## src/rtl/mem_access_unit_pkg.sv

```systemverilog
// Shared types and constants for the memory access unit: FSM state encoding,
// request kinds, watchdog limit and the fixed-priority request arbiter.
package mem_access_unit_pkg;

   typedef enum logic [2:0] {
      IDLE  = 3'd0,
      FETCH = 3'd1,
      LOAD  = 3'd2,
      STORE = 3'd3,
      ERR   = 3'd4
   } mau_state_e;

   typedef enum logic [1:0] {
      KIND_NONE  = 2'd0,
      KIND_FETCH = 2'd1,
      KIND_LOAD  = 2'd2,
      KIND_STORE = 2'd3
   } req_kind_e;

   localparam logic [7:0] MAU_TIMEOUT_LIMIT = 8'd255;

   // Fixed priority fetch > load > store; losing strobes are simply dropped.
   function automatic req_kind_e arbitrate(input logic fetch, input logic rd, input logic wr);
      if (fetch)   return KIND_FETCH;
      else if (rd) return KIND_LOAD;
      else if (wr) return KIND_STORE;
      else         return KIND_NONE;
   endfunction

   function automatic mau_state_e kind_to_state(input req_kind_e kind);
      case (kind)
         KIND_FETCH: return FETCH;
         KIND_LOAD:  return LOAD;
         KIND_STORE: return STORE;
         default:    return IDLE;
      endcase
   endfunction

endpackage

```

## src/rtl/mau_watchdog.sv

```systemverilog
// Bus watchdog for mem_access_unit; only built when MEM_ACCESS_TIMEOUT_EN is defined.
// Counts stalled valid cycles and flags the cycle whose edge reaches the limit.
`ifdef MEM_ACCESS_TIMEOUT_EN
module mau_watchdog
   import mem_access_unit_pkg::*;
(
   input  logic clk,
   input  logic resetn,
   input  logic clear,
   input  logic tick,
   output logic expired
);

   logic [7:0] count;

   always_ff @(posedge clk) begin
      if (!resetn)    count <= 8'd0;
      else if (clear) count <= 8'd0;
      else if (tick)  count <= count + 8'd1;
   end

   // This stalled cycle is the one that brings the count to the limit.
   assign expired = tick && (count == MAU_TIMEOUT_LIMIT - 8'd1);

endmodule
`endif

```

## src/rtl/mem_access_unit.sv

```systemverilog
// Single-outstanding memory access unit bridging fetch/load/store strobes to a
// valid/ready bus. Optional watchdog enabled by defining MEM_ACCESS_TIMEOUT_EN.
module mem_access_unit
   import mem_access_unit_pkg::*;
(
   input  logic        clk,
   input  logic        resetn,
   input  logic [31:0] pc,
   input  logic [31:0] alu_out,
   input  logic [31:0] wdata,
   input  logic        fetch_req,
   input  logic        rd_req,
   input  logic        wr_req,
   output logic        busy,
   output logic        done,
   output logic [31:0] instr,
   output logic [31:0] mdr,
   output logic        mem_valid,
   output logic        mem_we,
   output logic [31:0] mem_addr,
   output logic [31:0] mem_wdata,
   input  logic        mem_ready,
   input  logic [31:0] mem_rdata,
   output logic        misaligned,
   output logic        timeout
);

   mau_state_e  state, state_d;
   req_kind_e   req_kind;
   logic [31:0] sel_addr;
   logic        wdog_expired;

   logic        mem_valid_d, mem_we_d, done_d, misaligned_d;
   logic [31:0] mem_addr_d, mem_wdata_d, instr_d, mdr_d;

   assign req_kind = arbitrate(fetch_req, rd_req, wr_req);
   assign sel_addr = (req_kind == KIND_FETCH) ? pc : alu_out;

   always_comb begin
      // NOTE: every signal gets its hold value first so no path can infer a latch.
      state_d      = state;
      mem_valid_d  = mem_valid;
      mem_we_d     = mem_we;
      mem_addr_d   = mem_addr;
      mem_wdata_d  = mem_wdata;
      instr_d      = instr;
      mdr_d        = mdr;
      misaligned_d = misaligned;
      done_d       = 1'b0;

      case (state)
         IDLE: begin
            if (req_kind != KIND_NONE) begin
               if (sel_addr[1:0] != 2'b00) begin
                  state_d      = ERR;
                  misaligned_d = 1'b1;
               end else begin
                  state_d     = kind_to_state(req_kind);
                  mem_valid_d = 1'b1;
                  mem_addr_d  = sel_addr;
                  mem_wdata_d = wdata;
                  mem_we_d    = (req_kind == KIND_STORE);
               end
            end
         end
         FETCH, LOAD, STORE: begin
            if (mem_valid && mem_ready) begin
               if (state == FETCH) instr_d = mem_rdata;
               if (state == LOAD)  mdr_d   = mem_rdata;
               state_d     = IDLE;
               mem_valid_d = 1'b0;
               mem_we_d    = 1'b0;
               done_d      = 1'b1;
            end else if (wdog_expired) begin
               state_d     = ERR;
               mem_valid_d = 1'b0;
               mem_we_d    = 1'b0;
            end
         end
         ERR: ;
         default: state_d = ERR;
      endcase
   end

   always_ff @(posedge clk) begin
      // NOTE: reset is synchronous; resetn only acts on a rising clock edge.
      if (!resetn) begin
         state      <= IDLE;
         busy       <= 1'b0;
         done       <= 1'b0;
         mem_valid  <= 1'b0;
         mem_we     <= 1'b0;
         mem_addr   <= 32'd0;
         mem_wdata  <= 32'd0;
         instr      <= 32'd0;
         mdr        <= 32'd0;
         misaligned <= 1'b0;
      end else begin
         // NOTE: non-blocking so every register samples pre-edge values.
         state      <= state_d;
         busy       <= (state_d != IDLE);
         done       <= done_d;
         mem_valid  <= mem_valid_d;
         mem_we     <= mem_we_d;
         mem_addr   <= mem_addr_d;
         mem_wdata  <= mem_wdata_d;
         instr      <= instr_d;
         mdr        <= mdr_d;
         misaligned <= misaligned_d;
      end
   end

`ifdef MEM_ACCESS_TIMEOUT_EN
   logic wdog_clear, wdog_tick;

   assign wdog_clear = (state == IDLE) && (req_kind != KIND_NONE);
   assign wdog_tick  = mem_valid && !mem_ready;

   mau_watchdog u_watchdog (
      .clk     (clk),
      .resetn  (resetn),
      .clear   (wdog_clear),
      .tick    (wdog_tick),
      .expired (wdog_expired)
   );

   always_ff @(posedge clk) begin
      if (!resetn)           timeout <= 1'b0;
      else if (wdog_expired) timeout <= 1'b1;
   end
`else
   assign wdog_expired = 1'b0;
   assign timeout      = 1'b0;
`endif

endmodule

```

## config.mk

```make
export PLATFORM = ihp-sg13g2
export DESIGN_NAME = mem_access_unit
export DESIGN_NICKNAME = d
export VERILOG_FILES = /design/src/rtl/mem_access_unit_pkg.sv /design/src/rtl/mau_watchdog.sv /design/src/rtl/mem_access_unit.sv
export SDC_FILE = /design/constraint.sdc
export NUM_CORES = 1
export LEC_CHECK = 0
export BUFFER_PORTS_ARGS = -buffer_cell sg13g2_buf_2
export CAP_MARGIN = 20
export CORE_AREA = 24 24 203 171
export CTS_CLUSTER_DIAMETER = 30
export DETAILED_ROUTE_END_ITERATION = 16
export DIE_AREA = 0 0 227 195
export GPL_TIMING_DRIVEN = 0
export MAX_ROUTING_LAYER = Metal4
export PLACE_DENSITY = 0.77
export SLEW_MARGIN = 20
export SYNTH_ARGS = -nofsm -noshare
export SYNTH_HDL_FRONTEND = slang
export SYNTH_SLANG_ARGS = --single-unit
```

## constraint.sdc

```tcl
create_clock -name clk -period 1.05 [get_ports clk]
set_input_delay 0.21 -clock clk [delete_from_list [all_inputs] [get_ports clk]]
set_output_delay 0.21 -clock clk [all_outputs]
set_load 0.01 [all_outputs]
```

==> results.md, run 1 <==
- Status: finished, violations left
- Failing checks: fanout limit, setup timing
- DR iter-0 viols: just over 300
- TAP cells: 0
- Flop pwr share: around half
- Switching Share: around 17%
- PnR worst setup slack: -0.114 ns
- Share of cells above drive strength 1: about half
- First-pass GRT wire length: 50,800 µm
- Post-synthesis mux area share: 4.78%
- Number of global-route vias before repair: about 6,600
- Highest clock rate: 859 MHz
- Worst min path class: in2reg
- RSZ-0062 raised after global routing: true
- Commonest non-fill, non-tap cells in the layout: 275 x buf_2, 136 x tiehi, 132 x dfrbpq_1, 65 x nand2_1, 65 x nand2b_1
- Net load switching power: ~2.6 mW
- Clock power frac: 43.2%
- WL final: between 30,000 and 40,000 µm
- Pins over their fanout limit: 1
- H-tree depth: 5
- Port bufs: around 260
- Synth Register Bits: 136
- Slew @ Worst Pin: ~0.27 ns
- Syn. warnings: 1
- Hold path depth: 3
- Xor-xnor portion of the synthesized cell area: 0%
- Detailed Routing Iterations Pass 1: 4
- Period Utilization, post-route: 111%
- Die footprint: approximately 44,000 µm²
- Post-Syn Area per Cell: between 15 and 20 µm²
- Ports: approximately 270
- CTS tree: done
- Row count: 38
- Die W: between 200 and 250 µm
- PD cells: just under 800 nW/µm²
- Startpoint Class: flop
- Layout fillers: 1,017
- Routed Antenna Nets: 0
- DRC violation count after routing: 0
- Global route overflow: 0
- Final max-slew violation count: 0
- CORE AREA: between 20,000 and 30,000 µm²
- Critical Path Max Stage Delay: 0.20 ns
- Simple-gate portion of the synthesized area: a little under a quarter
- Area added between synthesis and finish: 70.9%
- Largest net degree at the start of global routing: 17
- Hold Path End: mem_wdata[24]
- Crit path arrival time: about 1.4 ns
- Worst slew margin: just under 90%
- Critical R2R Capture: mem_wdata[30]
- R2R Path Start: state[2]
- LEAKAGE: 596 nW
- Final Critical Period: 1.16 ns
- Comb power frac: 8.3%
- Compound-Gate Fraction of Synth Area: 8.39%
- Drt wl/cell: approximately 30 µm
- CP cell instances: nor4_2, buf_1, nor2b_2, buf_8, buf_16, buf_16, buf_16, nand2_2, a21oi_2
- CP max FO: 8
- GRT Total Usage: 14.1%
- Worst Skew: between 0.007 and 0.008 ns
- Pint: approximately 12 mW
- Total CTS buffers: 49
- Antenna Cells: 0
- CP bufs+invs: 5
- Via-to-Cell Ratio: between 5 and 6
- Cell variety after synth: 27
- HP Start: wdata[24]
- Reg area: ~6700 µm²
- Crit path capture type: flop
- Non-filler cells, final: ~1,200
- Post-Syn Instances: ~640
- Slowest cell on crit path: dfrbpq_2
- Longest Clk Path Bufs: 3
- Via count: 6,078
- Initial Util: around 44%
- Endpoints failing hold: 0
- Sequential share of the synthesized area: about three fifths
- Required time worst endpoint: around 1.3 ns
- Worst reg2reg path depth: 9
- Commonest non-fill, non-tap cell in the layout: buf_2
- Placer Congestion: 0.736
- Post-Syn Area: between 10,000 and 15,000 µm²
- DIE HEIGHT: 195 µm
- # Max-Cap Violations: 0
- Delay-heaviest family, CP: buffers and inverters
- Clock-pin slew on the worst setup and hold paths: ~0.030 ns
- Worst skew pair latency: ~0.36 ns
- Clk root buf: buf_8
- R2R setup slack: -0.11 ns
- Most used cell, CP: buf_16
- Clk sinks: about 140
- Largest family of logic cells by synthesized area: simple AND/OR/NAND/NOR gates
- CP Class: reg2reg
- Post-placement cell count: between 1,000 and 1,500
- Pre-CTS setup slack: -0.568 ns
- Total power: 15.0 mW
- DP HPWL: approximately 26,000 µm
- Multi-input gate area: roughly 4900 µm²
- Nets: approximately 1,300
- Setup total negative slack: -5.54 ns
- Final Setup Violations: between 100 and 150
- Antenna violations before repair: 0
- Worst vdd ir: ~0.013 V
-- worst max path at each step --
| stage | from | depth (start not counted) | end | slack, ns |
|---|---|---|---|---|
| detailed placement | wr_req | 10 | mem_wdata[20] | -0.57 |
| CTS | state[0] | 9 | mem_wdata[20] | -0.1 |
| floorplan | fetch_req | 8 | mem_we | 0.05 |
| global route | state[2] | 9 | mem_wdata[20] | -0.17 |
| global placement | mem_ready | 7 | instr[27] | -0.20 |
| finish | state[2] | 9 | mem_wdata[30] | -0.11 |
-- layer usage --
metal / part of all wire (%) / track usage (%) / routed length, µm
Metal2: 55 / 25.3 / 19700
Metal3: 42 / 16.0 / 15000
Metal4: 2.3 / 0.430 / 802
Metal5: 0 / - / 0
-- layout make-up --
type	instances	area share (%)
clock inverter	8	0.224
buffer	46	5.70
multi-input combinational	445	25.0
clock buffer	49	7.73
tie	137	5.11
timing repair buffer	360	21.9
sequential	136	34.3
inverter	3	0.0839
-- tightest hold or removal path, cell delays in order --
cell     delay (ns)
buf_2          0.06
nand2_2        0.03
a21oi_2        0.04
-- cells in the mapped netlist (all sizes together) --
master,n,area (µm²)
dfrbpq,136,6660
nand2,129,936
a21oi,100,913
nor2,70,508
nand2b,66,599
buf,50,548
nor3,35,477
mux2,30,544
inv,3,16.3
nor4,3,43.5
and3,2,25.4
nand3,2,18.1
nor2b,2,21.8
o21ai,2,18.1
a221oi,1,14.5
a22oi,1,10.8
and2,1,9.07
or3,1,12.7
tiehi,1,7.26
tielo,1,7.26
-- registers in the layout, summed over array words and instances, names as in the netlist --
register / count
instr: 32
mdr: 32
mem_addr: 32
mem_wdata: 32
state: 3
busy: 1
done: 1
mem_valid: 1
mem_we: 1
misaligned: 1
-- per-stage QoR --
| step | cell area [µm²] | hold WS, ns | util (%) |
|---|---|---|---|
| 2_1_floorplan | 12400 | 0.286 | - |
| 3_3_place_gp | 14800 | 0.272 | 57.6 |
| 3_5_place_dp | 15100 | 0.270 | 58.8 |
| 4_1_cts | 19000 | 0.000271 | 74.2 |
| 5_1_grt | 19500 | 0.00253 | 75.9 |
| 6_report | 19500 | 0.0167 | 75.9 |
-- power groups by stage --
stage               sequential, mW  combinational [mW]  clock (mW)
detailed placement            7.32               0.875           0
finish                        7.28                1.25        6.48
global placement              7.32               0.831           0
global route                  7.29                1.35        6.77
CTS                           7.28                1.17        6.49
floorplan                     7.35               0.414           0
-- cells by family after synthesis --
logic type | Yosys count
mux | 30
compound gates | 104
buf+inv | 53
flops | 136
simple gates | 311
other cells | 2
-- what timing repair did --
action                                 in CTS  in global routing
hold buffers                                5                  1
endpoints found under the hold margin       5                  1
resized for setup                         271                 72
setup endpoints to repair                 128                134
pin swaps                                  87                 36
setup buffers                              37                 15
Power figures use the tool's default switching activity.
==> inputs of run 2 (changes only) <==
--- a/config.mk
+++ b/config.mk
@@ -5,6 +5,7 @@
 export SDC_FILE = /design/constraint.sdc
 export NUM_CORES = 1
 export LEC_CHECK = 0
+export ABC_AREA = 1
 export BUFFER_PORTS_ARGS = -buffer_cell sg13g2_buf_2
 export CAP_MARGIN = 20
 export CORE_AREA = 24 24 203 171
@@ -13,7 +14,8 @@
 export DIE_AREA = 0 0 227 195
 export GPL_TIMING_DRIVEN = 0
 export MAX_ROUTING_LAYER = Metal4
-export PLACE_DENSITY = 0.77
+export PLACE_DENSITY = 0.78
+export RECOVER_POWER = 100
 export SLEW_MARGIN = 20
 export SYNTH_ARGS = -nofsm -noshare
 export SYNTH_HDL_FRONTEND = slang
==> run 2 against run 1 <==
Against the previous run: cell count grew 1.7%; highest routed layer unchanged; setup slack got worse by 0.0012 ns; synthesized area increased by 2.3%; via count is essentially flat; the flow still finishes with violations (fanout limit, setup timing); maximum frequency is 0.10% lower; total power increased by 2.5%; sequential share of layout area rose by 1.4 points.
==> results.md, run 2 <==
- Status: finished, violations left
- Failing checks: fanout limit, setup timing
- Net load switching power: 2.71 mW (+3.8%)
- Worst Skew: 0.00596 ns (-0.00171 ns)
- Final Critical Period: 1.16 ns (+0.00117 ns)
- Initial Util: 45.4% (+1.0 points)
- Worst skew pair latency: 0.37 ns (about the same)
- Pint: 12.7 mW (+2.2%)
- Flop pwr share: 48.1% (-0.4 points)
- Slew @ Worst Pin: 0.255 ns (-0.0144 ns)
- Commonest non-fill, non-tap cell in the layout: buf_2
- DP HPWL: 25,500 µm (-0.55%)
- DIE HEIGHT: 195 µm (unchanged)
- Highest clock rate: 859 MHz (-0.10%)
- WL final: 33,600 µm (-5.2%)
- Predominant post-synthesis flop cell: dfrbpq_1
- Util after Layout: 72.9% (-3.0 points)
- Metal2 WL: 17,600 µm (-11%)
- Post-Syn Area: 11,700 µm² (+2.3%)
- Post-Syn Instances: 649 (+2.0%)
- DR WL Metal4: 1210 µm (+51%)
- Via-to-Cell Ratio: 5.05 (-1.7%)
- PnR worst setup slack: -0.115 ns (-0.00117 ns)
- TAP cells: 0 (unchanged)
- Number of global-route vias before repair: 6,484 (-2.3%)
- Required time worst endpoint: 1.29 ns (about the same)
- Synth Register Bits: 136 (unchanged)
- GRT Total Usage: 13.4% (-0.63 points)
- CP max FO: 8 (unchanged)
- Worst min path class: in2reg
- Row count: 38 (unchanged)
- # Max-Cap Violations: 0 (unchanged)
- Synth top area share: 57.2% (-1.3 points)
- Switching Share: 17.6% (+0.22 points)
- Antenna Cells: 0 (unchanged)
- DRC violation count after routing: 0 (unchanged)
- Metal3 WL post-DR: 14,800 µm (-1.1%)
- Global route overflow: 0 (unchanged)
- Worst vdd ir: 0.0171 V (+31%)
- Clock-pin slew on the worst setup and hold paths: 0.02 ns (about the same)
- CP Class: reg2reg
- Drt wl/cell: 27.9 µm (-6.8%)
- RSZ-0062 raised after global routing: true
- Cell variety after synth: 26 (-3.7%)
- Hold bufs inserted after CTS: 0 (-5)
- DR iter-0 viols: 395 (+28%)
- Crit path capture type: flop
- CTS tree: done
- H-tree depth: 5 (unchanged)
- Syn. warnings: 1 (unchanged)
- Layout fillers: 1,095 (+7.7%)
- Share of cells above drive strength 1: 38.0% (-11 points)
- Worst slew margin: 89.8% (+0.57 points)
- Total power: 15.4 mW (+2.5%)
- Pre-CTS setup slack: -1.22 ns (-0.655 ns)
- Clock power frac: 41.8% (-1.4 points)
- Leading area contributor after synthesis: dfrbpq_1
- Antenna violations before repair: 0 (unchanged)
- Ports: 268 (unchanged)
- Startpoint Class: flop
- Port bufs: 264 (unchanged)
- Commonest non-fill, non-tap cells in the layout: 277 x buf_2, 139 x inv_1, 136 x tiehi, 133 x dfrbpq_1, 127 x o21ai_1
- Area added between synthesis and finish: 60.5%
- Clk root buf: buf_8
- Period Utilization, post-route: 111% (+0.11 points)
- Final Setup Violations: 111 (-1.8%)
- Final max-slew violation count: 0 (unchanged)
- Endpoints failing hold: 0 (unchanged)
- Count leader, synth: dfrbpq_1
- Commonest cells in the netlist: 136 x dfrbpq_1, 132 x inv_1, 127 x o21ai_1
- Via count: 6,076 (-0.033%)
- Total CTS buffers: 49 (unchanged)
- Longest Clk Path Bufs: 3 (unchanged)
- Hold Slack: 0.0480 ns (+0.0313 ns)
- Crit path arrival time: 1.41 ns (+0.02 ns)
- Area contributors post-synth: dfrbpq_1 57%, o21ai_1 9.9%, a21oi_1 7.7%, inv_1 6.2%, mux2_1 4.7%
- Largest net degree at the start of global routing: 17 (unchanged)
- PD cells: 823 nW/µm² (+6.7%)
- Die footprint: 44,300 µm² (unchanged)
- Die W: 227 µm (unchanged)
- Pins over their fanout limit: 1 (unchanged)
- LEAKAGE: 617 nW (+3.6%)
- Routed Antenna Nets: 0 (unchanged)
- CORE AREA: 25,600 µm² (unchanged)
- Sequential share of the synthesized area: 57.2% (-1.3 points)
- Placer Congestion: 0.743 (+0.91%)
- R2R setup slack: -0.11 ns (about the same)
- Post-Syn Area per Cell: 18.0 µm² (+0.23%)
- Comb power frac: 10.1% (+1.8 points)
- Clk sinks: 136 (unchanged)
- Detailed Routing Iterations Pass 1: 5 (+1)
- Nets: 1,332 (+1.5%)
- First-pass GRT wire length: 48,500 µm (-4.6%)
[run 2: cell count changes in the layout (fill, tap and decap cells not counted), moves of 7 or more]
cell	before	now
inv_1	11	139
o21ai_1	2	127
nand2b_1	65	0
nand2_1	65	4
nand2_2	64	10
nor2_2	47	5
a21oi_1	51	85
nor3_2	26	1
nor2_1	23	9
nor3_1	9	1
buf_1	63	70
[run 2: power groups by stage]
stage | Combinational [mW] | Clock, mW | Sequential, mW
global placement | 1.11 | 0 | 7.44
global route | 1.69 | 6.76 | 7.41
floorplan | 0.595 | 0 | 7.48
detailed placement | 1.17 | 0 | 7.45
CTS | 1.44 | 6.48 | 7.39
finish | 1.56 | 6.44 | 7.40
[run 2: cells by family (layout without fill, tap and decap cells)]
kind of cell	count (synthesis)	count (layout)	synth area share (%)
and+or+nand+nor	41	41	3.05
buffers and inverters	183	603	13.5
DFF	136	136	57.2
other	2	137	0.125
muxes	30	30	4.67
AOI/OAI and AO/OA	257	257	21.4
[run 2: critical path: stages, from the launching register on]
cell      delay, ns
dfrbpq_2       0.19
buf_1          0.08
buf_8          0.08
inv_1          0.04
nand4_1        0.18
buf_8          0.15
buf_8          0.08
buf_16         0.07
o21ai_1        0.11
a21oi_1        0.06
[run 2: cell type report]
type,instances,area (µm²),share of cell area [%]
clock buffer,49,1500,8.04
buffer,45,931,4.98
sequential,136,6670,35.6
clock inverter,8,43.5,0.233
timing repair buffer,366,4290,22.9
tie,137,994,5.32
inverter,135,764,4.08
multi-input combinational,328,3520,18.8
[run 2: timing repair]
action	4_1_cts	5_1_grt
pin swaps	52	35
setup buffers	59	26
endpoints found under the setup margin	128	131
resized for setup	111	77
[run 2: stage by stage]
step           area (µm²)  TNS (ns)  cells
4_1_cts             18000     -5.13   1204
3_3_place_gp        15000     -3.24   1048
2_1_floorplan       12600         0    784
6_report            18700     -4.96   1204
5_1_grt             18700    -11.07   1204
3_5_place_dp        15400    -76.43   1093
[run 2: worst paths after layout]
kind	start	end	cells after the start
worst max register to register	state[2]	mdr[25]	9
worst min-delay path	wdata[24]	mem_wdata[24]	3
worst max-delay path	state[2]	mdr[25]	9
worst min register to register	mdr[12]	mdr[12]	2
[run 2: layer usage]
metal	share of wire [%]	GRT usage, %	vias to the layer above
Metal5	0	-	-
Metal4	3.6	0.244	0
Metal3	44	15.8	165
Metal2	52	23.6	2716
Metal1	-	-	3195
==> inputs of run 3 (changes only) <==
--- a/config.mk
+++ b/config.mk
@@ -14,7 +14,7 @@
 export DIE_AREA = 0 0 227 195
 export GPL_TIMING_DRIVEN = 0
 export MAX_ROUTING_LAYER = Metal4
-export PLACE_DENSITY = 0.78
+export PLACE_DENSITY_LB_ADDON = 0.3
 export RECOVER_POWER = 100
 export SLEW_MARGIN = 20
 export SYNTH_ARGS = -nofsm -noshare
==> run 3 against run 2 <==
Against the previous run: the run still ends with fanout limit, setup timing unresolved; cell area is 0.93% lower; non-clock buffer count is 11 lower; combinational power shrank 4%; maximum frequency rose by 1.0%; sequential power barely moved; critical path depth up 1; hold slack improved by 0.0050 ns; clock skew down 0.00071 ns; first-iteration DRC count fell by 24%; largest cell class unchanged; largest power group unchanged.
==> results.md, run 3 (same netlist as run 2, synthesis figures left out) <==
- CP bufs+invs: 5 (-1)
- Switching Share: 17.6% (+0.069 points)
- Global route overflow: 0 (unchanged)
- Layout fillers: 1,136 (+3.7%)
- Slowest cell on crit path: dfrbpq_2
- DR iter-0 viols: 301 (-24%)
- Util after Layout: 72.3% (-0.68 points)
- DRC violation count after routing: 0 (unchanged)
- Slew @ Worst Pin: 0.240 ns (-0.0148 ns)
- Final Setup Violations: 92 (-17%)
- Port bufs: 264 (unchanged)
- Drt wl/cell: 28.1 µm (+0.86%)
- WL final: 33,600 µm (about the same)
- Number of global-route vias before repair: 6,433 (-0.79%)
- Required time worst endpoint: 1.29 ns (about the same)
- Antenna violations before repair: 0 (unchanged)
- RSZ-0062 raised after global routing: true
- CTS tree: done
- Initial Util: 45.4% (unchanged)
- Status: finished, violations left
- First-pass GRT wire length: 47,400 µm (-2.2%)
- Detailed Routing Iterations Pass 1: 4 (-1)
- Placer Congestion: 0.750 (+0.96%)
- Period Utilization, post-route: 110% (-1.1 points)
- Final max-slew violation count: 0 (unchanged)
- LEAKAGE: 618 nW (+0.12%)
- Worst vdd ir: 0.0262 V (+54%)
- HP Start: mem_rdata[21]
- Highest clock rate: 867 MHz (+1.0%)
- Flop pwr share: 48.2% (about the same)
- PnR worst setup slack: -0.103 ns (+0.0120 ns)
- Total CTS buffers: 49 (unchanged)
- Crit path capture type: flop
- Via-to-Cell Ratio: 5.15 (+2.1%)
- Longest Clk Path Bufs: 3 (unchanged)
- Pint: 12.6 mW (-0.38%)
- Final Critical Period: 1.15 ns (-0.0120 ns)
- Failing checks: fanout limit, setup timing
- Share of cells above drive strength 1: 38.3% (+0.27 points)
- CORE AREA: 25,600 µm² (unchanged)
- R2R Path Start: state[1]
- H-tree depth: 5 (unchanged)
- Worst min path class: in2reg
- Worst skew pair latency: 0.37 ns (about the same)
- Worst slew margin: 90.4% (+0.59 points)
- Worst Skew: 0.00525 ns (-0.000705 ns)
- CP max FO: 8 (unchanged)
- Total power: 15.3 mW (-0.30%)
- # Max-Cap Violations: 0 (unchanged)
- Largest net degree at the start of global routing: 17 (unchanged)
- CP Class: reg2reg
- Clk root buf: buf_8
- DP HPWL: 25,600 µm (+0.33%)
- DIE HEIGHT: 195 µm (unchanged)
- Ports: 268 (unchanged)
- Pins over their fanout limit: 1 (unchanged)
- PD cells: 828 nW/µm² (+0.64%)
- Critical Path Max Stage Delay: 0.19 ns (about the same)
- TAP cells: 0 (unchanged)
- Commonest non-fill, non-tap cell in the layout: buf_2
- Clock power frac: 42.0% (+0.2 points)
- Via count: 6,144 (+1.1%)
- Net load switching power: 2.71 mW (about the same)
- Die W: 227 µm (unchanged)
- Clk sinks: 136 (unchanged)
- Routed Antenna Nets: 0 (unchanged)
- Comb power frac: 9.8% (-0.3 points)
- Hold bufs inserted after CTS: 0 (unchanged)
- Row count: 38 (unchanged)
- Startpoint Class: flop
- Antenna Cells: 0 (unchanged)
- Endpoints failing hold: 0 (unchanged)
- Clock-pin slew on the worst setup and hold paths: 0.03 ns (about the same)
- CP cell instances: nor3_2, nand2_2, inv_2, nand2_2, buf_4, buf_8, buf_8, buf_4, o21ai_1, a21oi_1
- Die footprint: 44,300 µm² (unchanged)
- Delay-heaviest family, CP: buffers and inverters
- Commonest non-fill, non-tap cells in the layout: 276 x buf_2, 138 x inv_1, 136 x tiehi, 132 x dfrbpq_1, 127 x o21ai_1
- GRT Total Usage: 13.2% (-0.24 points)
- Nets: 1,321 (-0.83%)
- Hold Slack: 0.0530 ns (+0.00503 ns)
- Placed cell area: 15,400 µm² (unchanged)
- Critical path origin: state[1]
- Pre-CTS setup slack: -1.18 ns (+0.0402 ns)
- Area added between synthesis and finish: 59.0%
- Final instance area: 18,500 µm² (-0.93%)
- Crit path arrival time: 1.40 ns (about the same)
[run 3: changes by cell type in the layout (fill, tap and decap cells not counted), moves of 4 or more]
cell | previous run | this run
a21oi_1 | 85 | 81
buf_4 | 6 | 10
a21oi_2 | 44 | 48
buf_1 | 70 | 61
[run 3: area by class of cell]
cell class	instances	area (µm²)	share of cell area [%]
clock inverter	8	43.5	0.235
tie	137	994	5.37
multi-input combinational	328	3520	19.0
clock buffer	49	1500	8.12
timing repair buffer	353	4040	21.8
inverter	135	758	4.09
sequential	136	6670	36.0
buffer	47	1000	5.39
[run 3: tightest hold or removal path, cell delays in order]
cell,delay [ns]
buf_2,0.06
o21ai_1,0.08
a21oi_1,0.03
[run 3: stage by stage]
stage | setup TNS [ns] | std cells
global placement | -3.80 | 1048
finish | -3.83 | 1193
global route | -10.35 | 1193
CTS | -4.18 | 1182
detailed placement | -73.88 | 1093
floorplan | 0 | 784
[run 3: power by group through the flow]
| stage | registers, mW | clock network [mW] | logic [mW] |
|---|---|---|---|
| 2_1_floorplan | 7.48 | 0 | 0.595 |
| 3_3_place_gp | 7.44 | 0 | 1.11 |
| 3_5_place_dp | 7.45 | 0 | 1.17 |
| 4_1_cts | 7.39 | 6.49 | 1.38 |
| 5_1_grt | 7.41 | 6.77 | 1.62 |
| 6_report | 7.39 | 6.45 | 1.50 |
[run 3: final timing paths]
| path | slack (ns) | endpoint | depth (start not counted) |
|---|---|---|---|
| setup / recovery | -0.10 | mem_wdata[11] | 10 |
| hold / removal | 0.05 | mdr[21] | 3 |
| setup reg to reg | -0.10 | mem_wdata[11] | 10 |
| hold reg to reg | 0.28 | mem_wdata[8] | 2 |
[run 3: per-layer routing]
layer / GRT usage (%) / routed length (µm)
Metal5: - / 0
Metal4: 0.459 / 789
Metal3: 15.2 / 14400
Metal2: 23.5 / 18400
[run 3: repair_timing]
action                                  CTS  global route
setup buffers                            33            18
pin swaps                                43            30
hold endpoints to repair                  0             0
resized for setup                        98            70
endpoints found under the setup margin  124           123
